Note: the PDK is modified. The flow below ran on IHP SG13G2 with a modified .lib file, in which the cells' delays, pin capacitances and power were randomly rescaled. The results are therefore not those of the original IHP SG13G2. The other PDK files (.lef, .gds, wire RC) are unchanged.

==> src/rtl/jif_bus_responder_pkg.sv <==
`default_nettype none
// ============================================================================
// Package  : jif_bus_pkg
// Purpose  : Shared constants, state encoding and lane helper for the 8-bit
//            serialized CPU bus (used by both responder and serializer).
// Revision : 1.0  initial release
// ============================================================================
package jif_bus_pkg;

    localparam int          NBYTES    = 4;
    localparam int          WORD_W    = 8 * NBYTES;
    localparam int          FRAME_LEN = 2 * NBYTES + 2;
    localparam int          IDX_W     = (NBYTES > 1) ? $clog2(NBYTES) : 1;
    localparam logic [7:0]  ERR_BYTE  = 8'hEE;

    typedef enum logic [1:0] {
        IDLE   = 2'd0,
        REQ    = 2'd1,
        ACCESS = 2'd2,
        RESP   = 2'd3
    } state_e;

    function automatic logic [7:0] lane_sel(input logic [WORD_W-1:0] word,
                                            input logic [IDX_W-1:0]  idx);
        return word[8*idx +: 8];
    endfunction

endpackage
`default_nettype wire

==> src/rtl/jif_bus_responder_byte_deser.sv <==
`default_nettype none
// ============================================================================
// Module   : bus_byte_deser
// Purpose  : Byte-lane word register; writes byte_i into lane idx_i when en_i.
// Revision : 1.0  initial release
// ============================================================================
module bus_byte_deser
    import jif_bus_pkg::*;
(
    input  logic              clk,
    input  logic              rst_n,
    input  logic              en_i,
    input  logic [IDX_W-1:0]  idx_i,
    input  logic [7:0]        byte_i,
    output logic [WORD_W-1:0] word_o
);

    for (genvar g = 0; g < NBYTES; g++) begin : g_lane
        logic [7:0] lane_q;

        always_ff @(posedge clk) begin
            if (!rst_n) begin
                lane_q <= 8'h00;
            end else if (en_i && (idx_i == IDX_W'(g))) begin
                lane_q <= byte_i;
            end
        end

        assign word_o[8*g +: 8] = lane_q;
    end

endmodule
`default_nettype wire

==> src/rtl/jif_bus_responder.sv <==
`default_nettype none
// ============================================================================
// Module   : jif_bus_responder
// Purpose  : Memory-side end of the serialized CPU bus: deserializes request
//            beats, issues one memory access, serializes the read response.
// Revision : 1.0  initial release
// ============================================================================
module jif_bus_responder
    import jif_bus_pkg::*;
(
    input  logic              clk,
    input  logic              rst_n,
    input  logic              bus_sync,
    input  logic              bus_rw,
    input  logic [7:0]        bus_addr_byte,
    input  logic [7:0]        bus_data_in,
    output logic [7:0]        bus_data_out,
    output logic              bus_data_oe,
    output logic              mem_req,
    output logic              mem_we,
    output logic [WORD_W-1:0] mem_addr,
    output logic [WORD_W-1:0] mem_wdata,
    input  logic [WORD_W-1:0] mem_rdata,
    input  logic              mem_ready,
    output logic [15:0]       frame_cnt,
    output logic              err_late,
    output logic              err_abort
);

    localparam logic [IDX_W-1:0] LAST_BEAT = IDX_W'(NBYTES - 1);

    state_e              state_q,     state_d;
    logic [IDX_W-1:0]    beat_q,      beat_d;
    logic                rw_q,        rw_d;
    logic                mem_req_q,   mem_req_d;
    logic                mem_we_q,    mem_we_d;
    logic [WORD_W-1:0]   rbuf_q,      rbuf_d;
    logic [7:0]          dout_q,      dout_d;
    logic                oe_q,        oe_d;
    logic [15:0]         frame_cnt_q, frame_cnt_d;
    logic                err_late_q,  err_late_d;
    logic                err_abort_q, err_abort_d;

    logic                w_rw_cur;
    logic                w_req_en;
    logic                w_wdata_en;
    logic [IDX_W-1:0]    w_next_beat;
    logic [WORD_W-1:0]   w_rdata;

    // rw is only valid on the bus during beat 0; later beats use the latched copy
    assign w_rw_cur    = (beat_q == '0) ? bus_rw : rw_q;
    assign w_req_en    = (state_q == REQ) && !bus_sync;
    assign w_wdata_en  = w_req_en && w_rw_cur;
    assign w_next_beat = beat_q + 1'b1;
    assign w_rdata     = mem_ready ? mem_rdata : {NBYTES{ERR_BYTE}};

    bus_byte_deser u_addr_deser (
        .clk    (clk),
        .rst_n  (rst_n),
        .en_i   (w_req_en),
        .idx_i  (beat_q),
        .byte_i (bus_addr_byte),
        .word_o (mem_addr)
    );

    bus_byte_deser u_wdata_deser (
        .clk    (clk),
        .rst_n  (rst_n),
        .en_i   (w_wdata_en),
        .idx_i  (beat_q),
        .byte_i (bus_data_in),
        .word_o (mem_wdata)
    );

    always_comb begin
        state_d     = state_q;
        beat_d      = beat_q;
        rw_d        = rw_q;
        mem_req_d   = 1'b0;
        mem_we_d    = 1'b0;
        rbuf_d      = rbuf_q;
        dout_d      = dout_q;
        oe_d        = oe_q;
        frame_cnt_d = frame_cnt_q;
        err_late_d  = err_late_q;
        err_abort_d = err_abort_q;

        if (bus_sync && (state_q != IDLE)) begin
            // A new frame start mid-frame wins over whatever the frame was doing
            err_abort_d = 1'b1;
            state_d     = REQ;
            beat_d      = '0;
            oe_d        = 1'b0;
            dout_d      = 8'h00;
        end else begin
            unique case (state_q)
                IDLE: begin
                    if (bus_sync) begin
                        state_d = REQ;
                        beat_d  = '0;
                    end
                end
                REQ: begin
                    if (beat_q == '0) begin
                        rw_d = bus_rw;
                    end
                    if (beat_q == LAST_BEAT) begin
                        state_d   = ACCESS;
                        mem_req_d = 1'b1;
                        mem_we_d  = w_rw_cur;
                    end else begin
                        beat_d = w_next_beat;
                    end
                end
                ACCESS: begin
                    rbuf_d  = w_rdata;
                    state_d = RESP;
                    beat_d  = '0;
                    oe_d    = !rw_q;
                    dout_d  = rw_q ? 8'h00 : w_rdata[7:0];
                    if (!mem_ready) begin
                        err_late_d = 1'b1;
                    end
                end
                RESP: begin
                    if (beat_q == LAST_BEAT) begin
                        state_d     = IDLE;
                        oe_d        = 1'b0;
                        dout_d      = 8'h00;
                        frame_cnt_d = frame_cnt_q + 16'd1;
                    end else begin
                        beat_d = w_next_beat;
                        dout_d = rw_q ? 8'h00 : lane_sel(rbuf_q, w_next_beat);
                    end
                end
                default: begin
                    state_d = IDLE;
                end
            endcase
        end
    end

    always_ff @(posedge clk) begin
        if (!rst_n) begin
            state_q     <= IDLE;
            beat_q      <= '0;
            rw_q        <= 1'b0;
            mem_req_q   <= 1'b0;
            mem_we_q    <= 1'b0;
            rbuf_q      <= '0;
            dout_q      <= 8'h00;
            oe_q        <= 1'b0;
            frame_cnt_q <= 16'h0000;
            err_late_q  <= 1'b0;
            err_abort_q <= 1'b0;
        end else begin
            state_q     <= state_d;
            beat_q      <= beat_d;
            rw_q        <= rw_d;
            mem_req_q   <= mem_req_d;
            mem_we_q    <= mem_we_d;
            rbuf_q      <= rbuf_d;
            dout_q      <= dout_d;
            oe_q        <= oe_d;
            frame_cnt_q <= frame_cnt_d;
            err_late_q  <= err_late_d;
            err_abort_q <= err_abort_d;
        end
    end

    assign bus_data_out = dout_q;
    assign bus_data_oe  = oe_q;
    assign mem_req      = mem_req_q;
    assign mem_we       = mem_we_q;
    assign frame_cnt    = frame_cnt_q;
    assign err_late     = err_late_q;
    assign err_abort    = err_abort_q;

endmodule
`default_nettype wire

==> config.mk <==
export PLATFORM = ihp-sg13g2
export DESIGN_NAME = jif_bus_responder
export DESIGN_NICKNAME = d
export VERILOG_FILES = /design/src/rtl/jif_bus_responder_pkg.sv /design/src/rtl/jif_bus_responder_byte_deser.sv /design/src/rtl/jif_bus_responder.sv
export SDC_FILE = /design/constraint.sdc
export NUM_CORES = 1
export LEC_CHECK = 0
export BUFFER_PORTS_ARGS = -buffer_cell sg13g2_buf_2
export CELL_PAD_IN_SITES_DETAIL_PLACEMENT = 0
export CELL_PAD_IN_SITES_GLOBAL_PLACEMENT = 2
export CORE_MARGIN = 22
export CORE_UTILIZATION = 39
export DETAILED_ROUTE_END_ITERATION = 6
export LIB_FILES = /design/modified/sg13g2_stdcell_typ_1p20V_25C.lib
export PLACE_DENSITY_LB_ADDON = 0.1
export SETUP_SLACK_MARGIN = 0.4
export SYNTH_ARGS = -nofsm -noshare
export SYNTH_HDL_FRONTEND = slang
export SYNTH_SLANG_ARGS = --single-unit
==> constraint.sdc <==
create_clock -name clk -period 2.8 [get_ports clk]
set_input_delay 0.56 -clock clk [delete_from_list [all_inputs] [get_ports clk]]
set_output_delay 0.56 -clock clk [all_outputs]
set_load 0.005 [all_outputs]
==> ihp-sg13g2_excerpts/config.mk <==
# Excerpt of ihp-sg13g2/config.mk
# A value set with ?= is a default, which the design's own settings replace.
export DONT_USE_CELLS += \
sg13g2_lgcp_1 \
sg13g2_sighold \
sg13g2_slgcp_1 \
sg13g2_dfrbp_2
export IO_PLACER_V ?= Metal2
export IO_PLACER_H ?= Metal3
export CORE_MARGIN ?= 17.5
export PLACE_DENSITY ?= 0.65
export MIN_ROUTING_LAYER    ?= Metal2
export MAX_ROUTING_LAYER    ?= Metal5
==> ihp-sg13g2_excerpts/tech.lef <==
# Excerpt of ihp-sg13g2/lef/sg13g2_tech.lef
LAYER Metal1
  TYPE ROUTING ;
  DIRECTION HORIZONTAL ;
  PITCH 0.42 ;
  WIDTH 0.16 ;
END Metal1
LAYER Metal2
  TYPE ROUTING ;
  DIRECTION VERTICAL ;
  PITCH 0.48 ;
  WIDTH 0.20 ;
END Metal2
LAYER Metal3
  TYPE ROUTING ;
  DIRECTION HORIZONTAL ;
  PITCH 0.42 ;
  WIDTH 0.20 ;
END Metal3
LAYER Metal4
  TYPE ROUTING ;
  DIRECTION VERTICAL ;
  PITCH 0.48 ;
  WIDTH 0.20 ;
END Metal4
LAYER Metal5
  TYPE ROUTING ;
  DIRECTION HORIZONTAL ;
  PITCH 0.42 ;
  WIDTH 0.20 ;
END Metal5
# Excerpt of ihp-sg13g2/lef/sg13g2_stdcell.lef
SITE CoreSite
  CLASS CORE ;
  SIZE 0.48 BY 3.78 ;
END CoreSite
==> ihp-sg13g2_excerpts/setRC.tcl <==
# Excerpt of ihp-sg13g2/setRC.tcl
# kohm/um and pF/um, for estimates until the routed wires are extracted.
set_layer_rc -layer Metal2 -resistance 2.53519E-03 -capacitance 1.69121E-04
set_layer_rc -layer Metal3 -resistance 1.54329E-03 -capacitance 1.82832E-04
set_layer_rc -layer Metal4 -resistance 6.31424E-04 -capacitance 1.66454E-04
set_layer_rc -layer Metal5 -resistance 6.84051E-04 -capacitance 8.57431E-05
set_wire_rc -signal -resistance 2.07259E-03 -capacitance 1.73072E-04
set_wire_rc -clock -resistance 2.48603E-03 -capacitance 1.44812E-04
==> ihp-sg13g2_excerpts/modified/cells.lib <==
/* Modified .lib (not the original IHP SG13G2 values) */
/* An excerpt, not the whole library; the values are the modified ones that the flow read. Cells:
   for some kinds of gate, the type with the most instances after synthesis of the first run. It
   also covers part of the worst setup path after synthesis of the first run. Delay tables are given
   for some arcs of that path, cut to the rows and columns near its slews and loads. Where several
   tables fit an arc's edges, the slowest sets its delay; tables that set no delay on this path are
   left out. Further tables are examples, with their first few index points only. Other cells,
   attributes and tables are omitted. */
/* /design/modified/sg13g2_stdcell_typ_1p20V_25C.lib (modified) */
library (sg13g2_stdcell_typ_1p20V_25C) {
  delay_model : table_lookup;
  capacitive_load_unit (1,pf);
  leakage_power_unit : "1pW";
  time_unit : "1ns";
  voltage_unit : "1V";
  nom_voltage : 1.2;
  power_lut_template (POWER_7x7ds1) {
    variable_1 : input_transition_time;
    variable_2 : total_output_net_capacitance;
  }
  lu_table_template (TIMING_DELAY_7x7ds1) {
    variable_1 : input_net_transition;
    variable_2 : total_output_net_capacitance;
  }
  power_lut_template (passive_POWER_7x1ds1) {
    variable_1 : input_transition_time;
  }
  cell (sg13g2_a21oi_1) {
    area : 9.072;
    cell_leakage_power : 77.8444;
    pin (Y) {
      direction : "output";
      function : "!((A1*A2)+B1)";
      timing () {
        related_pin : "A1";
        timing_sense : negative_unate;
        timing_type : combinational;
        cell_rise (TIMING_DELAY_7x7ds1) {
          index_1 ("0.0186, 0.0966");
          index_2 ("0.001, 0.0234");
          values ( \
            "0.0464411, 0.176916", \
            "0.0719213, 0.20905" \
          );
        }
      }
      internal_power () {
        related_pin : "B1";
        rise_power (POWER_7x7ds1) {
          index_1 ("0.0186, 0.0966");
          index_2 ("0.001, 0.0234");
          values ( \
            "0.0034615, 0.00415215", \
            "0.00336975, 0.00376802" \
          );
        }
      }
    }
    pin (A1) {
      direction : "input";
      capacitance : 0.00310434;
    }
    pin (A2) {
      direction : "input";
      capacitance : 0.00314097;
    }
    pin (B1) {
      direction : "input";
      capacitance : 0.00296464;
    }
  }
  cell (sg13g2_and2_1) {
    area : 9.072;
    cell_leakage_power : 144.491;
    pin (X) {
      direction : "output";
      function : "(A*B)";
      timing () {
        related_pin : "A";
        timing_sense : positive_unate;
        timing_type : combinational;
        cell_rise (TIMING_DELAY_7x7ds1) {
          index_1 ("0.0186, 0.0966");
          index_2 ("0.001, 0.0234, 0.039");
          values ( \
            "0.118673, 0.241797, 0.320025", \
            "0.176292, 0.301159, 0.379251" \
          );
        }
      }
    }
    pin (A) {
      direction : "input";
      capacitance : 0.00315277;
    }
    pin (B) {
      direction : "input";
      capacitance : 0.00314479;
    }
  }
  cell (sg13g2_buf_1) {
    area : 7.2576;
    cell_leakage_power : 75.0156;
    pin (X) {
      direction : "output";
      function : "A";
    }
    pin (A) {
      direction : "input";
      capacitance : 0.00251236;
    }
  }
  cell (sg13g2_buf_4) {
    area : 14.5152;
    pin (X) {
      direction : "output";
      function : "A";
      timing () {
        related_pin : "A";
        timing_sense : positive_unate;
        timing_type : combinational;
        cell_fall (TIMING_DELAY_7x7ds1) {
          index_1 ("0.0186, 0.0966, 0.174");
          index_2 ("0.001, 0.0936, 0.156");
          values ( \
            "0.0680646, 0.138044, 0.176644", \
            "0.108831, 0.17991, 0.218681", \
            "0.135732, 0.209085, 0.247821" \
          );
        }
      }
    }
    pin (A) {
      direction : "input";
      capacitance : 0.00410939;
    }
  }
  cell (sg13g2_dfrbpq_1) {
    area : 48.9888;
    cell_leakage_power : 265.468;
    pin (Q) {
      direction : "output";
      function : "IQ";
      timing () {
        related_pin : "CLK";
        timing_sense : non_unate;
        timing_type : rising_edge;
        cell_rise (TIMING_DELAY_7x7ds1) {
          index_1 ("0.0186, 0.0966");
          index_2 ("0.001, 0.0234, 0.039");
          values ( \
            "0.193827, 0.274729, 0.328441", \
            "0.240415, 0.32203, 0.375886" \
          );
        }
      }
    }
    pin (CLK) {
      direction : "input";
      capacitance : 0.00312974;
      internal_power () {
        rise_power (passive_POWER_7x1ds1) {
          index_1 ("0.0186, 0.0966");
          values ( \
            "0.0145818, 0.0140719" \
          );
        }
      }
    }
    pin (D) {
      direction : "input";
      capacitance : 0.00160417;
    }
    pin (RESET_B) {
      direction : "input";
      capacitance : 0.00574793;
    }
    ff (IQ,IQN) {
      clear : "RESET_B'";
      clocked_on : "CLK";
      next_state : "D";
    }
  }
  cell (sg13g2_inv_1) {
    area : 5.4432;
    cell_leakage_power : 34.0217;
    pin (Y) {
      direction : "output";
      function : "!(A)";
      timing () {
        related_pin : "A";
        timing_sense : negative_unate;
        timing_type : combinational;
        cell_rise (TIMING_DELAY_7x7ds1) {
          index_1 ("0.0186, 0.0966, 0.174");
          index_2 ("0.001, 0.0234, 0.039");
          values ( \
            "0.0335205, 0.138382, 0.208863", \
            "0.0649284, 0.207628, 0.280917", \
            "0.0806187, 0.262479, 0.344316" \
          );
        }
      }
    }
    pin (A) {
      direction : "input";
      capacitance : 0.00283878;
    }
  }
  cell (sg13g2_mux2_1) {
    area : 18.144;
    cell_leakage_power : 128.096;
    pin (X) {
      direction : "output";
      function : "(!S*A0)+(S*A1)";
      timing () {
        related_pin : "S";
        timing_sense : negative_unate;
        timing_type : combinational;
        when : "(A0 * !A1)";
        cell_rise (TIMING_DELAY_7x7ds1) {
          index_1 ("0.0966, 0.174, 0.3294");
          index_2 ("0.001, 0.0234, 0.039");
          values ( \
            "0.22776, 0.33386, 0.400716", \
            "0.259447, 0.365506, 0.432242", \
            "0.304421, 0.410579, 0.477409" \
          );
        }
      }
      internal_power () {
        related_pin : "S";
        rise_power (POWER_7x7ds1) {
          index_1 ("0.0186, 0.0966");
          index_2 ("0.001, 0.0234, 0.039");
          values ( \
            "0.010166, 0.0105923, 0.0106231", \
            "0.0100637, 0.0104683, 0.0105337" \
          );
        }
      }
    }
    pin (A0) {
      direction : "input";
      capacitance : 0.00364252;
    }
    pin (A1) {
      direction : "input";
      capacitance : 0.00377884;
    }
    pin (S) {
      direction : "input";
      capacitance : 0.00661591;
    }
  }
  cell (sg13g2_nand2_1) {
    area : 7.2576;
    cell_leakage_power : 63.3716;
    pin (Y) {
      direction : "output";
      function : "!(A*B)";
    }
    pin (A) {
      direction : "input";
      capacitance : 0.00352083;
    }
    pin (B) {
      direction : "input";
      capacitance : 0.00363331;
    }
  }
  cell (sg13g2_nand3b_1) {
    area : 12.7008;
    pin (Y) {
      direction : "output";
      function : "!(!A_N*B*C)";
      timing () {
        related_pin : "A_N";
        timing_sense : positive_unate;
        timing_type : combinational;
        cell_fall (TIMING_DELAY_7x7ds1) {
          index_1 ("0.0186, 0.0966, 0.174");
          index_2 ("0.001, 0.0234");
          values ( \
            "0.129452, 0.363897", \
            "0.183105, 0.417583", \
            "0.216124, 0.450728" \
          );
        }
      }
    }
    pin (A_N) {
      direction : "input";
      capacitance : 0.00271152;
    }
    pin (B) {
      direction : "input";
      capacitance : 0.00362717;
    }
    pin (C) {
      direction : "input";
      capacitance : 0.0036476;
    }
  }
  cell (sg13g2_nand4_1) {
    area : 10.8864;
    pin (Y) {
      direction : "output";
      function : "!(A*B*C*D)";
      timing () {
        related_pin : "D";
        timing_sense : negative_unate;
        timing_type : combinational;
        cell_fall (TIMING_DELAY_7x7ds1) {
          index_1 ("0.3294, 0.6408");
          index_2 ("0.001, 0.0234");
          values ( \
            "0.259233, 0.601826", \
            "0.318978, 0.718041" \
          );
        }
      }
    }
    pin (A) {
      direction : "input";
      capacitance : 0.00350266;
    }
    pin (B) {
      direction : "input";
      capacitance : 0.00367261;
    }
    pin (C) {
      direction : "input";
      capacitance : 0.00369547;
    }
    pin (D) {
      direction : "input";
      capacitance : 0.00365919;
    }
  }
  cell (sg13g2_nor2_1) {
    area : 7.2576;
    cell_leakage_power : 64.6803;
    pin (Y) {
      direction : "output";
      function : "!(A+B)";
    }
    pin (A) {
      direction : "input";
      capacitance : 0.00428736;
    }
    pin (B) {
      direction : "input";
      capacitance : 0.00411587;
    }
  }
  cell (sg13g2_nor4_2) {
    area : 21.7728;
    pin (Y) {
      direction : "output";
      function : "!(A+B+C+D)";
      timing () {
        related_pin : "C";
        timing_sense : negative_unate;
        timing_type : combinational;
        cell_rise (TIMING_DELAY_7x7ds1) {
          index_1 ("0.0186, 0.0966, 0.174");
          index_2 ("0.001, 0.0468");
          values ( \
            "0.157362, 0.63039", \
            "0.198084, 0.675322", \
            "0.225458, 0.717097" \
          );
        }
      }
    }
    pin (A) {
      direction : "input";
      capacitance : 0.00812002;
    }
    pin (B) {
      direction : "input";
      capacitance : 0.0080612;
    }
    pin (C) {
      direction : "input";
      capacitance : 0.0079976;
    }
    pin (D) {
      direction : "input";
      capacitance : 0.0078029;
    }
  }
  cell (sg13g2_o21ai_1) {
    area : 9.072;
    cell_leakage_power : 79.7832;
    pin (Y) {
      direction : "output";
      function : "!((A1+A2)*B1)";
      timing () {
        related_pin : "A1";
        timing_sense : negative_unate;
        timing_type : combinational;
        cell_rise (TIMING_DELAY_7x7ds1) {
          index_1 ("0.0186, 0.0966");
          index_2 ("0.001, 0.0234, 0.039");
          values ( \
            "0.104273, 0.348858, 0.516335", \
            "0.148743, 0.39941, 0.567328" \
          );
        }
      }
    }
    pin (A1) {
      direction : "input";
      capacitance : 0.00370871;
    }
    pin (A2) {
      direction : "input";
      capacitance : 0.00367466;
    }
    pin (B1) {
      direction : "input";
      capacitance : 0.00353059;
    }
  }
  cell (sg13g2_or4_1) {
    area : 14.5152;
    cell_leakage_power : 129.073;
    pin (X) {
      direction : "output";
      function : "(A+B+C+D)";
      timing () {
        related_pin : "A";
        timing_sense : positive_unate;
        timing_type : combinational;
        cell_rise (TIMING_DELAY_7x7ds1) {
          index_1 ("0.0186, 0.0966, 0.174");
          index_2 ("0.001, 0.0234, 0.039");
          values ( \
            "0.06755, 0.137191, 0.181376", \
            "0.11063, 0.180118, 0.224318", \
            "0.140399, 0.211122, 0.255161" \
          );
        }
      }
    }
    pin (A) {
      direction : "input";
      capacitance : 0.00367475;
    }
    pin (B) {
      direction : "input";
      capacitance : 0.00354595;
    }
    pin (C) {
      direction : "input";
      capacitance : 0.00349943;
    }
    pin (D) {
      direction : "input";
      capacitance : 0.00338285;
    }
  }
  cell (sg13g2_tiehi) {
    area : 7.2576;
    cell_leakage_power : 35.4203;
    pin (L_HI) {
      direction : "output";
      function : "1";
    }
  }
  cell (sg13g2_xnor2_1) {
    area : 14.5152;
    cell_leakage_power : 200.61;
    pin (Y) {
      direction : "output";
      function : "!(A^B)";
      timing () {
        related_pin : "A";
        timing_sense : non_unate;
        timing_type : combinational;
        cell_rise (TIMING_DELAY_7x7ds1) {
          index_1 ("0.0186, 0.0966, 0.174");
          index_2 ("0.001, 0.0234");
          values ( \
            "0.0636434, 0.218106", \
            "0.0958672, 0.255742", \
            "0.115885, 0.288249" \
          );
        }
      }
    }
    pin (A) {
      direction : "input";
      capacitance : 0.00764563;
    }
    pin (B) {
      direction : "input";
      capacitance : 0.0069201;
    }
  }
}
Results with the modified .lib:
# Word-level counts from Yosys, hierarchy flattened
# Index checks and enable logic that the tools add are counted.
[totals] ff_bits=130 input_bits=53
[classes] n_addsub=2 n_eq_ne=13 shift=1 muxes=17 n_bitwise=5 n_reduce_logical=29
[ops] cell="$mux 32" count=1
[ops] cell="$shiftx 32x6->8" count=1
[ops] cell="$mux 8" count=3
[ops] cell="$add 16x1->16 const B" count=1
[ops] cell="$pmux 8 s2" count=1
[ops] cell="$reduce_and 3->1" count=4
[ops] cell="$logic_and 1x1->1" count=11
[ops] cell="$mux 2" count=5
[ops] cell="$eq 2x2->1 const B" count=4
[ops] cell="$pmux 2 s4" count=1
[ops] cell="$reduce_and 2->1" count=4
[ops] cell="$ne 2x2->1 const B" count=3
[ops] cell="$ne 3x3->1 const B" count=2
[ops] cell="$pmux 2 s3" count=1
[ops] cell="$not 1->1" count=5
[ops] cell="$eq 2x1->1 const B" count=2
[ops] cell="$logic_not 2->1" count=2
[ops] cell="$mux 1" count=4
[ops] cell="$reduce_bool 2->1" count=2
[ops] cell="$reduce_or 2->1" count=2
[ops] cell="$reduce_or 4->1" count=1
[ops] cell="$ne 3x1->1 const B" count=1
[ops] cell="$reduce_or 3->1" count=1
[ops] cell="$add 2x1->2 const B" count=1
[ops] cell="other kinds (3)" count=4

# Longest topological paths before layout
# Gate-level depths: netlist of the first run.
[depth] depth_word=5 ltp_mapped=7 ltp_nobuf=4

# By module
# A second synthesis of the first run with hierarchy kept.
[unflattened] hier_cells=589 hier_area_um2=10463.3
[by_module_without_submodules] module="jif_bus_responder" instances=1 cells_per_inst=331 area_each_um2=5372.1 seq_area_each_um2=2841.4
[by_module_without_submodules] module="bus_byte_deser" instances=2 cells_per_inst=129 area_each_um2=2545.6 seq_area_each_um2=1567.6

# Worst setup path after synthesis of the first run
# OpenSTA, ideal clock, no wires.
[synth_timing] path_kind="in2reg" from="input port bus_sync" to="register frame_cnt_q[10] (netlist: frame_cnt[10])" setup_ns=0.153 t_arrival_ns=1.929 setup_slack_ns=0.719 cell_stages=6 cell_sequence="buf_16 -> nand3b_1 -> buf_4 -> nor4_2 -> nand4_1 -> mux2_1"
[synth_between] elab_chain_len=3
[synth_rtl] item="start, declared" line="jif_bus_responder.sv:13" rtl="input logic bus_sync,"
[synth_rtl] item="$logic_and 1x1->1" line="jif_bus_responder.sv:88" rtl="if (bus_sync && (state_q != IDLE)) begin"
[synth_rtl] item="$not 1->1 (no source line)"
[synth_rtl] item="$reduce_and 3->1 (no source line)"
[synth_rtl] item="end signal, assigned" line="jif_bus_responder.sv:165" rtl="frame_cnt_q <= frame_cnt_d;"
[synth_rtl] item="end, declared" line="jif_bus_responder.sv:40" rtl="logic [15:0] frame_cnt_q, frame_cnt_d;"
# Every way passes these cells.
# A chain may end at the register's enable or synchronous reset.

# Worst setup path in the final report of the first run
[layout_timing] from="register state_q[1]" to="register rbuf_q[18]"
[layout_between] elab_chain_len=4 elab_cells_between_ends=5
[layout_rtl] item="start, declared" line="jif_bus_responder.sv:32" rtl="state_e state_q, state_d;"
[layout_rtl] item="start signal, assigned" line="jif_bus_responder.sv:157" rtl="state_q <= state_d;"
[layout_rtl] item="$reduce_bool 2->1" line="jif_bus_responder.sv:88"
[layout_rtl] item="$logic_and 1x1->1" line="jif_bus_responder.sv:88"
[layout_rtl] item="$not 1->1 (no source line)"
[layout_rtl] item="$reduce_and 2->1 (no source line) *"
[layout_rtl] item="end signal, assigned" line="jif_bus_responder.sv:162" rtl="rbuf_q <= rbuf_d;"
[layout_rtl] item="end, declared" line="jif_bus_responder.sv:37" rtl="logic [WORD_W-1:0] rbuf_q, rbuf_d;"
# Mark *: on every way between the ends. The rest lies on a longest branch, timed or not.

# The excerpt's cells in the synthesized netlist of the first run
[synth_cells_by_type] cell="dfrbpq_1" count=122 total_area_um2=5976.6
[synth_cells_by_type] cell="a21oi_1" count=54 total_area_um2=489.9
[synth_cells_by_type] cell="nand2_1" count=51 total_area_um2=370.1
[synth_cells_by_type] cell="nor2_1" count=50 total_area_um2=362.9
[synth_cells_by_type] cell="mux2_1" count=49 total_area_um2=889.1
[synth_cells_by_type] cell="and2_1" count=40 total_area_um2=362.9
[synth_cells_by_type] cell="buf_1" count=39 total_area_um2=283.0
[synth_cells_by_type] cell="inv_1" count=21 total_area_um2=114.3
[synth_cells_by_type] cell="o21ai_1" count=16 total_area_um2=145.2
[synth_cells_by_type] cell="xnor2_1" count=9 total_area_um2=130.6
[synth_cells_by_type] cell="nand4_1" count=7 total_area_um2=76.2
[synth_cells_by_type] cell="nor4_2" count=2 total_area_um2=43.5
[synth_cells_by_type] cell="buf_4" count=2 total_area_um2=29.0
[synth_cells_by_type] cell="or4_1" count=2 total_area_um2=29.0
[synth_cells_by_type] cell="nand3b_1" count=1 total_area_um2=12.7
[synth_cells_by_type] cell="tiehi" count=1 total_area_um2=7.3
[synth_cells_by_type] cell="types not in the excerpt (17)" count=136 total_area_um2=1360.8
[synth_cells_by_type] cell="all cells" count=602 total_area_um2=10683.1

# Cell delays on the worst setup path before layout of the first run
# OpenSTA, ideal clock, no wires.
[synth_launch] path_kind="in2reg" port_arrival_ns=0.5600
[synth_path_arcs] cell="buf_16" arc="A to X" edge_in_out="fall to fall" input_slew_ns=0.0000 fanout=8 load_pF=0.0339 arc_delay_ns=0.0655 t_out_ns=0.6255
[synth_path_arcs] cell="nand3b_1" arc="A_N to Y" edge_in_out="fall to fall" input_slew_ns=0.0237 fanout=1 load_pF=0.0039 arc_delay_ns=0.1637 t_out_ns=0.7892
[synth_path_arcs] cell="buf_4" arc="A to X" edge_in_out="fall to fall" input_slew_ns=0.1098 fanout=9 load_pF=0.0396 arc_delay_ns=0.1432 t_out_ns=0.9324
[synth_path_arcs] cell="nor4_2" arc="C to Y" edge_in_out="fall to rise" input_slew_ns=0.0511 fanout=4 load_pF=0.0183 arc_delay_ns=0.3538 t_out_ns=1.2862
[synth_path_arcs] cell="nand4_1" arc="D to Y" edge_in_out="rise to fall" input_slew_ns=0.4117 fanout=1 load_pF=0.0066 arc_delay_ns=0.3637 t_out_ns=1.6499
[synth_path_arcs] cell="mux2_1" arc="S to X" edge_in_out="fall to rise" input_slew_ns=0.2307 fanout=1 load_pF=0.0016 arc_delay_ns=0.2787 t_out_ns=1.9286
[synth_capture] t_arrival_ns=1.9286 t_required_ns=2.6472 setup_slack_ns=0.7186

Results with the modified .lib:
==> results by group, run 1 <==
Run status
  – Outcome: complete, but fails checks
  – Failing checks: max-fanout violations

Floorplan
  – Core area: 0.02684 sq mm
  – Chip height: 209.5 um
  – Initial Utilization: 0.3981
  – Row cnt: 43
  – Top Ports: 146
  – Die Width: 209.5 um
  – Die area: 0.04389 sq mm
  – TAP cells: 0

Synthesis
  – Synth cell types: 33
  – Biggest area consumer among synthesized cells: dfrbpq_1
  – FF+latch count, synth: 122
  – Synthesis warning total: 1
  – Top cell type's share of synthesized area: 0.5594
  – Synth top area cells: dfrbpq_1, mux2_1, a21oi_1, nor3_1, nand2_1
  – XOR/XNOR Fraction of Synth Area: 0.01223
  – Post-synthesis compound-gate area fraction: 0.07116
  – Netlist Area Pre-Place: 0.01068 sq mm
  – Simple-gate portion of the synthesized area: 0.2193
  – Sequential area share after synthesis: 0.5594
  – Largest family of logic cells by synthesized area: simple AND/OR/NAND/NOR gates
  – Mapped Cells: 602
  – Mux cell area share after synthesis: 0.08322
  – Syn Area/Cell: 17.75 sq um

Placed design
  – Port Buffer Count: 145
  – Placed cell area: 0.01285 sq mm
  – Detailed placer's ending HPWL: 19.14 mm
  – Cells after DPL: 875
  – RePlAce Congestion: 0.5516

Route
  – DR vias: 4,871
  – 1st-pass router iterations: 4
  – DR WL/cell: 26.19 um
  – DRC Markers: 0
  – DRT iter0 DRCs: 253
  – Final wirelength: 24.38 mm
  – Final ANT Viol Nets: 0
  – Vias per cell: 5.232

STA
  – Number of setup violations in the final report: 0
  – Pins over their fanout limit: 1
  – Unrepaired setup endpoints after global routing: no
  – Maximum clock frequency: 0.4605 GHz
  – Final hold violation count: 0
  – Final Cycle Share: 0.7755
  – Worst Tran Pin Value: 662.8 ps
  – Final Max Slew Viols: 0
  – Final TNS setup: 0 ps
  – Worst rel slew slack: 0.7357
  – Worst Skew: 4.334 ps
  – Min cycle time layout: 2171 ps

Clocking
  – CTS resizes: 0
  – CTS Buffer Depth: 3
  – Num CTS Buffers: 49
  – H-tree levels: 5
  – Root buf cell: buf_8
  – Clock transition at path regs: 30 ps
  – Skew-Pair Late Insertion Delay: 420 ps
  – CTS tree: built
  – Sink Count: 122

Power and ir drop
  – Leakage: 527.1 nW
  – Total chip power: 0.006379 W
  – VDD IR max: 3.675 mV
  – PwrDens: 442.5 mW/mm^2

Setup path
  – Worst setup SP type: register
  – Worst path slowest cell: nor2_2
  – CP Max Fanout: 8
  – Most frequent CP cell: buf_1
  – CP Cell Sequence: buf_1, nand2b_1, nor2_2, buf_1, nor2_1, nor3_1
  – CP peak stage delay: 470 ps
  – Critical path endpoint category: register
  – Critical path type: register to register
  – CP required: 3000 ps
  – Setup slack, reg-to-reg: 630 ps
  – Arrival @ worst endpoint: 2380 ps

Layout
  – Most frequent cells in the layout: buf_2, dfrbpq_1, tiehi, buf_1, a21oi_1
  – Nets: 980
  – Inserted Diodes: 0
  – Share of cells above drive strength 1: 0.2245
  – Final Instance Area: 0.01441 sq mm
  – Area growth, synth to finish: 34.92%
  – Most common cell after layout, fill and taps aside: buf_2
  – Cell Count, Final, Fillers Out: 931
  – Post-route core utilization: 0.5370

Global routing
  – Total gr overflow: 0
  – Number of global-route vias before repair: 5,444
  – Initial antenna violation count: 0
  – Global-route wire length before repair: 37.89 mm
  – GRT Total Usage: 0.07552
  – Largest net degree at the start of global routing: 17

Flow run
  – Maximum capacitance violations: 0

Hold path
  – Hold WC Path Type: register to register
cell families (layout without fill, tap and decap cells):
group                  after synthesis  count (layout)
flip-flops                         122             122
AO/OA/AOI/OAI                       79              79
buffers and inverters               73             281
XOR/XNOR                             9               9
other                                1             122
multiplexers                        49              49
AND/OR/NAND/NOR                    269             269
flip-flops by register name (all words and copies together) (netlist names):
register / flops
frame_cnt: 16
rw_q: 1
u_wdata_deser.g_lane.lane_q: 32
state_q: 2
u_addr_deser.g_lane.lane_q: 32
bus_data_out: 8
err_late: 1
mem_req: 1
rbuf_q: 24
bus_data_oe: 1
err_abort: 1
mem_we: 1
beat_q: 2
cells in the mapped netlist, drive strengths merged:
cell / instances
nand4: 7
nand3b: 1
nand2: 51
tiehi: 1
or4: 2
xnor2: 9
nor3: 49
dfrbpq: 122
a221oi: 7
or2: 2
nand3: 28
nor2b: 7
and2: 40
nor2: 51
a21oi: 54
a21o: 1
inv: 21
o21ai: 16
nor4: 7
mux2: 49
and4: 1
a22oi: 1
nand2b: 23
buf: 52
cell type report:
| cell class | count | area [sq um] |
|---|---|---|
| Multi-Input combinational cell | 406 | 4122 |
| Inverter | 21 | 114.3 |
| Tie cell | 122 | 885.4 |
| Sequential cell | 122 | 5977 |
| Fill cell | 1542 | 12430 |
| Clock buffer | 55 | 1559 |
| Timing Repair Buffer | 205 | 1756 |
where the power goes:
part	switching [W]	internal, W	total (W)
combinational	0.0000971	0.0000699	0.000167
clock	0.000723	0.00234	0.00307
sequential	0.00000657	0.00314	0.00314
timing repair:
item                                    4_1_cts  5_1_grt
setup buffers                                 0        1
endpoints found under the setup margin        0        2
hold buffers                                  0        0
path summary, 6_finish.rpt:
kind / start / endpoint / cells after the start
worst max-delay path: state_q[1] / rbuf_q[18] / 6
worst min-delay path: err_abort / err_abort / 2
worst max register to register: state_q[1] / rbuf_q[18] / 6
worst min register to register: err_abort / err_abort / 2
stage by stage:
stage	setup slack, ps	hold WS, ps
3_3_place_gp	395.8	365.8
5_1_grt	411.6	359.3
2_1_floorplan	718.6	356.0
3_5_place_dp	294.0	372.3
6_report	628.5	382.2
4_1_cts	500.2	362.4
critical path, delay by kind of cell, from the launching register on:
family	cells	cell delay, ps
buf+inv	2	510
simple gates	4	1160
flops	1	280
per-layer routing:
metal | GRT usage | wire (um) | up-vias
Metal5 | 0 | 0 | -
Metal2 | 0.1797 | 12800 | 2160
Metal1 | - | - | 2666
Metal3 | 0.1278 | 11380 | 45
Metal4 | 0 | 207 | 0
Note: power is estimated with default switching activity, not from simulation.
==> run 2, diff against run 1 <==
- ABC_AREA: unset -> 1
- CORE_UTILIZATION: 39 -> 31
- clock period: 2.8 -> 1.8 ns (I/O delays scaled with it)
Results with the modified .lib:
==> run 2 against run 1 <==
  * Count of clock-buffer cells in the layout up 1
  * The run still ends with max-fanout violations unresolved
  * Hold slack got worse by 200 ps
  * Clock power up 56%
  * Register-to-register slack worse by 610 ps
  * Largest power group unchanged
  * First-iteration DRC count fell by 50%
  * Cell area is 9.8% higher
  * Power rose by 59%
==> results by group, run 2 <==
Setup path
  – Critical path type: register to register
  – Critical path endpoint category: register
  – Setup crit end: frame_cnt[15]
  – Crit path from: state_q[1]
  – Reg2reg start: state_q[1]
  – CP required: 2070 ps (-930 ps)
  – Arrival @ worst endpoint: 2050 ps (-330 ps)
  – Reg2reg path depth: 10 (+4)
  – CP Max Fanout: 3 (-5)
  – Setup slack, reg-to-reg: 10 ps (-610 ps)
  – Reg2reg end: frame_cnt[15]
  – Worst setup SP type: register

Placed design
  – Port Buffer Count: 145 (unchanged)
  – Placed cell area: 0.01267 sq mm (-1.4%)
  – Pre-CTS setup slack: -43.67 ps (-337.7 ps)
  – RePlAce Congestion: 0.5579 (+1.1%)
  – Detailed placer's ending HPWL: 19.72 mm (+3.0%)

Synthesis
  – Synth top cells by count: a21oi_1, dfrbpq_1, o21ai_1, inv_1, nand2_1
  – Biggest area consumer among synthesized cells: dfrbpq_1
  – Sequential area share after synthesis: 0.5955 (+0.03602)
  – Synth cell types: 24 (-27%)
  – Top FF cell, synth: dfrbpq_1
  – FF+latch count, synth: 122 (unchanged)
  – Mapped Cells: 604 (+0.33%)
  – Syn Area/Cell: 16.62 sq um (-6.4%)
  – Netlist Area Pre-Place: 0.01004 sq mm (-6.0%)
  – Top cell type's share of synthesized area: 0.5955 (+0.03602)
  – Synthesis warning total: 1 (unchanged)
  – Most frequent cell after synthesis: a21oi_1
  – Synth top area cells: dfrbpq_1, a21oi_1, o21ai_1, inv_1, nand2_1

Layout
  – Nets: 1,078 (+10%)
  – Final Instance Area: 0.01583 sq mm (+9.8%)
  – Top Registers: u_addr_deser.g_lane.lane_q x32, u_wdata_deser.g_lane.lane_q x32, rbuf_q x24
  – Most common cell after layout, fill and taps aside: buf_2
  – Area growth, synth to finish: 57.68%
  – Most frequent cells in the layout: buf_2, tiehi, dfrbpq_1, a21oi_1, o21ai_1
  – Inserted Diodes: 0 (unchanged)
  – Share of cells above drive strength 1: 0.3544 (+0.1299)

Floorplan
  – Core area: 0.03189 sq mm (+19%)
  – Die area: 0.05015 sq mm (+14%)
  – Top Ports: 146 (unchanged)
  – Initial Utilization: 0.3147 (-0.08334)
  – Chip height: 223.9 um (+6.9%)
  – Row cnt: 47 (+9.3%)
  – TAP cells: 0 (unchanged)
  – Die Width: 223.9 um (+6.9%)

Clocking
  – Num CTS Buffers: 49 (unchanged)
  – Root buf cell: buf_8
  – Hold-fix buffers, CTS: 0 (unchanged)
  – CTS tree: built
  – Clock transition at path regs: 30 ps (about the same)
  – CTS Buffer Depth: 3 (unchanged)
  – H-tree levels: 5 (unchanged)
  – Sink Count: 122 (unchanged)
  – Skew-Pair Late Insertion Delay: 420 ps (about the same)

Route
  – DRC Markers: 0 (unchanged)
  – DR WL/cell: 25.65 um (-2.1%)
  – Final wirelength: 26.42 mm (+8.4%)
  – 1st-pass router iterations: 4 (unchanged)
  – DR vias: 5,240 (+7.6%)
  – Vias per cell: 5.087 (-2.8%)
  – DRT iter0 DRCs: 127 (-50%)
  – Final ANT Viol Nets: 0 (unchanged)

STA
  – Final Cycle Share: 0.9919 (+0.2164)
  – Pins over their fanout limit: 1 (unchanged)
  – Setup WS post-layout: 14.53 ps (-614.0 ps)
  – Final Max Slew Viols: 0 (unchanged)
  – Worst rel slew slack: 0.8499 (+0.1142)
  – Worst Skew: 6.699 ps (+2.365 ps)
  – Maximum clock frequency: 0.5601 GHz (+22%)
  – Unrepaired setup endpoints after global routing: yes
  – Final hold violation count: 0 (unchanged)
  – Worst Tran Pin Value: 376.3 ps (-286.5 ps)
  – Min cycle time layout: 1785 ps (-386.0 ps)
  – Number of setup violations in the final report: 0 (unchanged)

Global routing
  – Largest net degree at the start of global routing: 17 (unchanged)
  – Initial antenna violation count: 0 (unchanged)
  – Number of global-route vias before repair: 5,595 (+2.8%)
  – Global-route wire length before repair: 39.43 mm (+4.1%)
  – Total gr overflow: 0 (unchanged)
  – GRT Total Usage: 0.06913 (-0.006384)

Flow run
  – Maximum capacitance violations: 0 (unchanged)

Power and ir drop
  – PwrDens: 641.5 mW/mm^2 (+45%)
  – Leakage: 691.4 nW (+31%)
  – VDD IR max: 20.69 mV (+460%)

Hold path
  – Hold Path Depth: 3 (+1)
  – Hold WC Path Type: input port to register

Run status
  – Outcome: complete, but fails checks
  – Failing checks: max-fanout violations
## run 2: critical path: stages (launching register included)
cell      delay (ps)
dfrbpq_2         260
nand2_2          140
or3_1            170
or3_1            150
or4_1            190
or4_1            200
buf_2            110
or4_1            190
a21oi_1           80
inv_1             80
a21oi_1           60
## run 2: stage by stage
step           setup TNS (ps)  hold WS [ps]  std cells  power, W  utilization
5_1_grt                -949.2         165.4       1030   0.01040       0.4962
6_report                    0         181.6       1030   0.01015       0.4962
2_1_floorplan          -217.3         325.9        725  0.005125            -
3_5_place_dp           -151.6         338.9        915  0.005269       0.3971
3_3_place_gp           -9.145         328.0        915  0.005267       0.3971
4_1_cts                     0         155.0       1011   0.01015       0.4745
## run 2: power breakdown
part | switching, W | internal [W] | total [W]
clock network | 0.00113 | 0.00366 | 0.00479
registers | 0.0000150 | 0.00490 | 0.00492
logic | 0.000200 | 0.000247 | 0.000447
## run 2: worst min-delay path by stage
stage	startpoint	endpoint	slack, ps
after global routing	mem_rdata[12]	rbuf_q[12]	170
final	mem_rdata[12]	rbuf_q[12]	180
after detailed placement	frame_cnt[15]	frame_cnt[15]	340
after CTS	mem_rdata[12]	rbuf_q[12]	150
after global placement	frame_cnt[15]	frame_cnt[15]	330
after floorplan	frame_cnt[15]	frame_cnt[15]	330
## run 2: area by class of cell
| class | count | area (sq um) |
|---|---|---|
| fillers | 1876 | 16070 |
| flip-flops and latches | 122 | 5989 |
| multi-input cells | 370 | 3569 |
| repair buffers | 286 | 3331 |
| clock buffers | 56 | 1566 |
| tie cells | 122 | 885.4 |
| inverters | 74 | 486.3 |
## run 2: cells by family after synthesis
family,after synthesis,share of synthesized area
AOI/OAI and AO/OA,217,0.1983
xor gates and xnor gates,2,0.002892
buffers and inverters,111,0.07466
DFF,122,0.5955
other,1,0.0007231
and+or+nand+nor,151,0.1280
## run 2: repair_timing
action / CTS / global route
gates resized for setup: 92 / 83
endpoints found under the setup margin: 115 / 121
pin swaps: 16 / 20
setup buffers: 40 / 19
gates cloned: 0 / 0
endpoints found under the hold margin: 0 / 0
## run 2: layer usage
| metal | vias to the layer above | track usage | wire [um] |
|---|---|---|---|
| Metal1 | 2840 | - | - |
| Metal2 | 2360 | 0.1688 | 14250 |
| Metal3 | 40 | 0.1136 | 11970 |
| Metal4 | 0 | 0 | 202 |
| Metal5 | - | 0 | 0 |
==> run 3, diff against run 2 <==
- CORE_UTILIZATION: 31 -> 32
- SYNTH_HIERARCHICAL: unset -> 1
Results with the modified .lib:
==> run 3 against run 2 <==
  * The flow still finishes with violations (max-fanout violations)
  * Power shrank 0.44%
  * Synthesized area grew 14%
  * Via count grew 11%
  * Non-clock buffer count grew 6
  * Sequential power is essentially flat
  * Worst setup slack gained 45 ps
  * Clock power is essentially flat
  * Register-to-register slack gained 40 ps
  * Critical endpoint is now frame_cnt[14]
  * Largest power group unchanged
  * Highest routed layer unchanged
==> results by group, run 3 <==
Floorplan
  – Die Width: 233.0 um (+4.0%)
  – TAP cells: 0 (unchanged)
  – Top Ports: 146 (unchanged)
  – Chip height: 233.0 um (+4.0%)
  – Die area: 0.05427 sq mm (+8.2%)
  – Core area: 0.03494 sq mm (+9.6%)
  – Initial Utilization: 0.3270 (+0.01229)
  – Row cnt: 49 (+4.3%)

Synthesis
  – Mapped Cells: 750 (+24%)
  – Synth top area cells: dfrbpq_1, a21oi_1, or3_1, inv_1, nand2_1
  – Netlist Area Pre-Place: 0.01143 sq mm (+14%)
  – Synthesis warning total: 5 (+4)
  – FF+latch count, synth: 122 (unchanged)
  – Syn Area/Cell: 15.23 sq um (-8.3%)
  – Sequential area share after synthesis: 0.5231 (-0.07234)
  – Top cell type's share of synthesized area: 0.5231 (-0.07234)
  – Biggest area consumer among synthesized cells: dfrbpq_1
  – Top FF cell, synth: dfrbpq_1
  – XOR/XNOR Fraction of Synth Area: 0 (-0.002892)
  – Synth top cells by count: a21oi_1, inv_1, dfrbpq_1, or3_1, nand2_1
  – Most frequent cell after synthesis: a21oi_1
  – Post-synthesis compound-gate area fraction: 0.1882 (-0.01011)
  – Synth cell types: 29 (+21%)
  – Simple-gate portion of the synthesized area: 0.1680 (+0.04003)
  – Largest family of logic cells by synthesized area: compound AO/OA/AOI/OAI gates
  – Mux cell area share after synthesis: 0 (unchanged)

Route
  – DRT iter0 DRCs: 160 (+26%)
  – Final ANT Viol Nets: 0 (unchanged)
  – Final wirelength: 27.20 mm (+3.0%)
  – DRC Markers: 0 (unchanged)
  – Vias per cell: 4.963 (-2.4%)
  – DR WL/cell: 23.19 um (-9.6%)
  – 1st-pass router iterations: 4 (unchanged)
  – DR vias: 5,822 (+11%)

Clocking
  – Num CTS Buffers: 49 (unchanged)
  – CTS Buffer Depth: 3 (unchanged)
  – CTS tree: built
  – H-tree levels: 5 (unchanged)
  – Clock transition at path regs: 30 ps (about the same)
  – Root buf cell: buf_8
  – Skew-Pair Late Insertion Delay: 430 ps (about the same)
  – Sink Count: 122 (unchanged)

Power and ir drop
  – Leakage: 751.1 nW (+8.6%)
  – VDD IR max: 7.002 mV (-66%)
  – Total chip power: 0.01011 W (-0.44%)
  – PwrDens: 590.8 mW/mm^2 (-7.9%)

Hold path
  – Hold EP: rbuf_q[12]
  – Hold Path Depth: 3 (unchanged)
  – Hold WC Path Type: input port to register
  – Hold Startpoint: mem_rdata[12]

Layout
  – Most common cell after layout, fill and taps aside: buf_2
  – Fillers: 2,144 (+14%)
  – Most frequent cells in the layout: buf_2, tiehi, dfrbpq_1, inv_1, a21oi_1
  – Top Registers: u_addr_deser/g_lane.lane_q x32, u_wdata_deser/g_lane.lane_q x32, rbuf_q x24
  – Area growth, synth to finish: 49.75%
  – Inserted Diodes: 0 (unchanged)
  – Share of cells above drive strength 1: 0.3632 (+0.008802)
  – Nets: 1,221 (+13%)

Setup path
  – CP Max Fanout: 2 (-1)
  – Critical path endpoint category: register
  – Reg2reg path depth: 9 (-1)
  – Worst path slowest cell: dfrbpq_2
  – Reg2reg end: frame_cnt[14]
  – Arrival @ worst endpoint: 2020 ps (-30 ps)
  – Setup slack, reg-to-reg: 60 ps (+40 ps)
  – CP required: 2080 ps (about the same)
  – Worst setup SP type: register
  – CP Cell Sequence: nand2_2, or3_2, or4_1, or4_2, or4_2, or2_2, inv_4, nand2_2, and2_1
  – Critical path type: register to register
  – Reg2reg start: state_q[1]
  – CP peak stage delay: 230 ps (-30 ps)

STA
  – Final TNS setup: 0 ps (unchanged)
  – Worst Skew: 5.196 ps (-1.503 ps)
  – Maximum clock frequency: 0.5744 GHz (+2.6%)
  – Number of setup violations in the final report: 0 (unchanged)
  – Min cycle time layout: 1741 ps (-44.64 ps)
  – Worst Tran Pin Value: 335.7 ps (-40.66 ps)
  – Final Max Slew Viols: 0 (unchanged)
  – Final Cycle Share: 0.9671 (-0.02480)
  – Pins over their fanout limit: 1 (unchanged)
  – Final hold violation count: 0 (unchanged)
  – Worst rel slew slack: 0.8661 (+0.01622)
  – Unrepaired setup endpoints after global routing: yes

Run status
  – Outcome: complete, but fails checks
  – Failing checks: max-fanout violations

Global routing
  – Initial antenna violation count: 0 (unchanged)
  – Number of global-route vias before repair: 6,392 (+14%)
  – Global-route wire length before repair: 41.80 mm (+6.0%)
  – GRT Total Usage: 0.06698 (-0.002154)
  – Total gr overflow: 0 (unchanged)
  – Largest net degree at the start of global routing: 17 (unchanged)

Placed design
  – RePlAce Congestion: 0.5298 (-5.0%)
  – Detailed placer's ending HPWL: 20.56 mm (+4.3%)
  – Port Buffer Count: 145 (unchanged)

Flow run
  – Maximum capacitance violations: 0 (unchanged)
run 3: stage by stage:
| stage | util | instances | instance area, sq um | hold slack, ps | setup WS, ps |
|---|---|---|---|---|---|
| floorplan | - | 869 | 12400 | 356.0 | -161.9 |
| global placement | 0.4078 | 1072 | 14250 | 366.3 | -96.70 |
| detailed placement | 0.4078 | 1072 | 14250 | 374.7 | -117.4 |
| CTS | 0.4688 | 1154 | 16380 | 164.2 | 10.75 |
| global route | 0.4897 | 1173 | 17110 | 178.9 | -50.23 |
| finish | 0.4897 | 1173 | 17110 | 188.8 | 59.17 |
run 3: worst max-delay path, delay by kind of cell (launching register included):
family | cells | cell delay, ps
DFF | 1 | 230
and+or+nand+nor | 8 | 1310
buffers and inverters | 1 | 50
run 3: cell families after synthesis:
logic type | Yosys count
simple gates | 195
other cells | 3
buf+inv | 211
flops | 122
compound gates | 219
run 3: cell type report:
class                           count  area [sq um]  share of cell area
Clock buffer                       56          1566             0.09152
Inverter                          167          1098             0.06416
Multi-Input combinational cell    414          4364              0.2550
Sequential cell                   122          5988              0.3499
Tie cell                          122         885.4             0.05175
Timing Repair Buffer              292          3210              0.1876
run 3: how the worst max path moves through the flow:
| stage | from | to | cells past startpoint |
|---|---|---|---|
| 2_1_floorplan | beat_q[0] | frame_cnt[14] | 9 |
| 5_1_grt | rw_q | u_wdata_deser/g_lane[2].lane_q[7] | 11 |
| 4_1_cts | state_q[1] | frame_cnt[14] | 9 |
| 3_5_place_dp | bus_sync | frame_cnt[13] | 9 |
| 3_3_place_gp | bus_sync | frame_cnt[14] | 9 |
| 6_report | state_q[1] | frame_cnt[14] | 9 |
run 3: report_power, final:
part | internal [W] | switching [W] | total, W
sequential | 0.00489 | 0.00000966 | 0.00490
combinational | 0.000191 | 0.000207 | 0.000398
clock | 0.00366 | 0.00116 | 0.00482
total | 0.00873 | 0.00137 | 0.0101
run 3: repair_timing:
action | 4_1_cts | 5_1_grt
hold buffers | 0 | 0
pin swaps | 15 | 34
resized for setup | 75 | 83
endpoints found under the setup margin | 117 | 118
setup buffers | 26 | 19
run 3: layer usage:
metal / vias to the layer above / global-route usage / routed length, um
Metal1: 3233 / - / -
Metal2: 2547 / 0.1582 / 14150
Metal4: 0 / 0 / 367
Metal5: - / 0 / 0
Metal3: 42 / 0.1141 / 12680
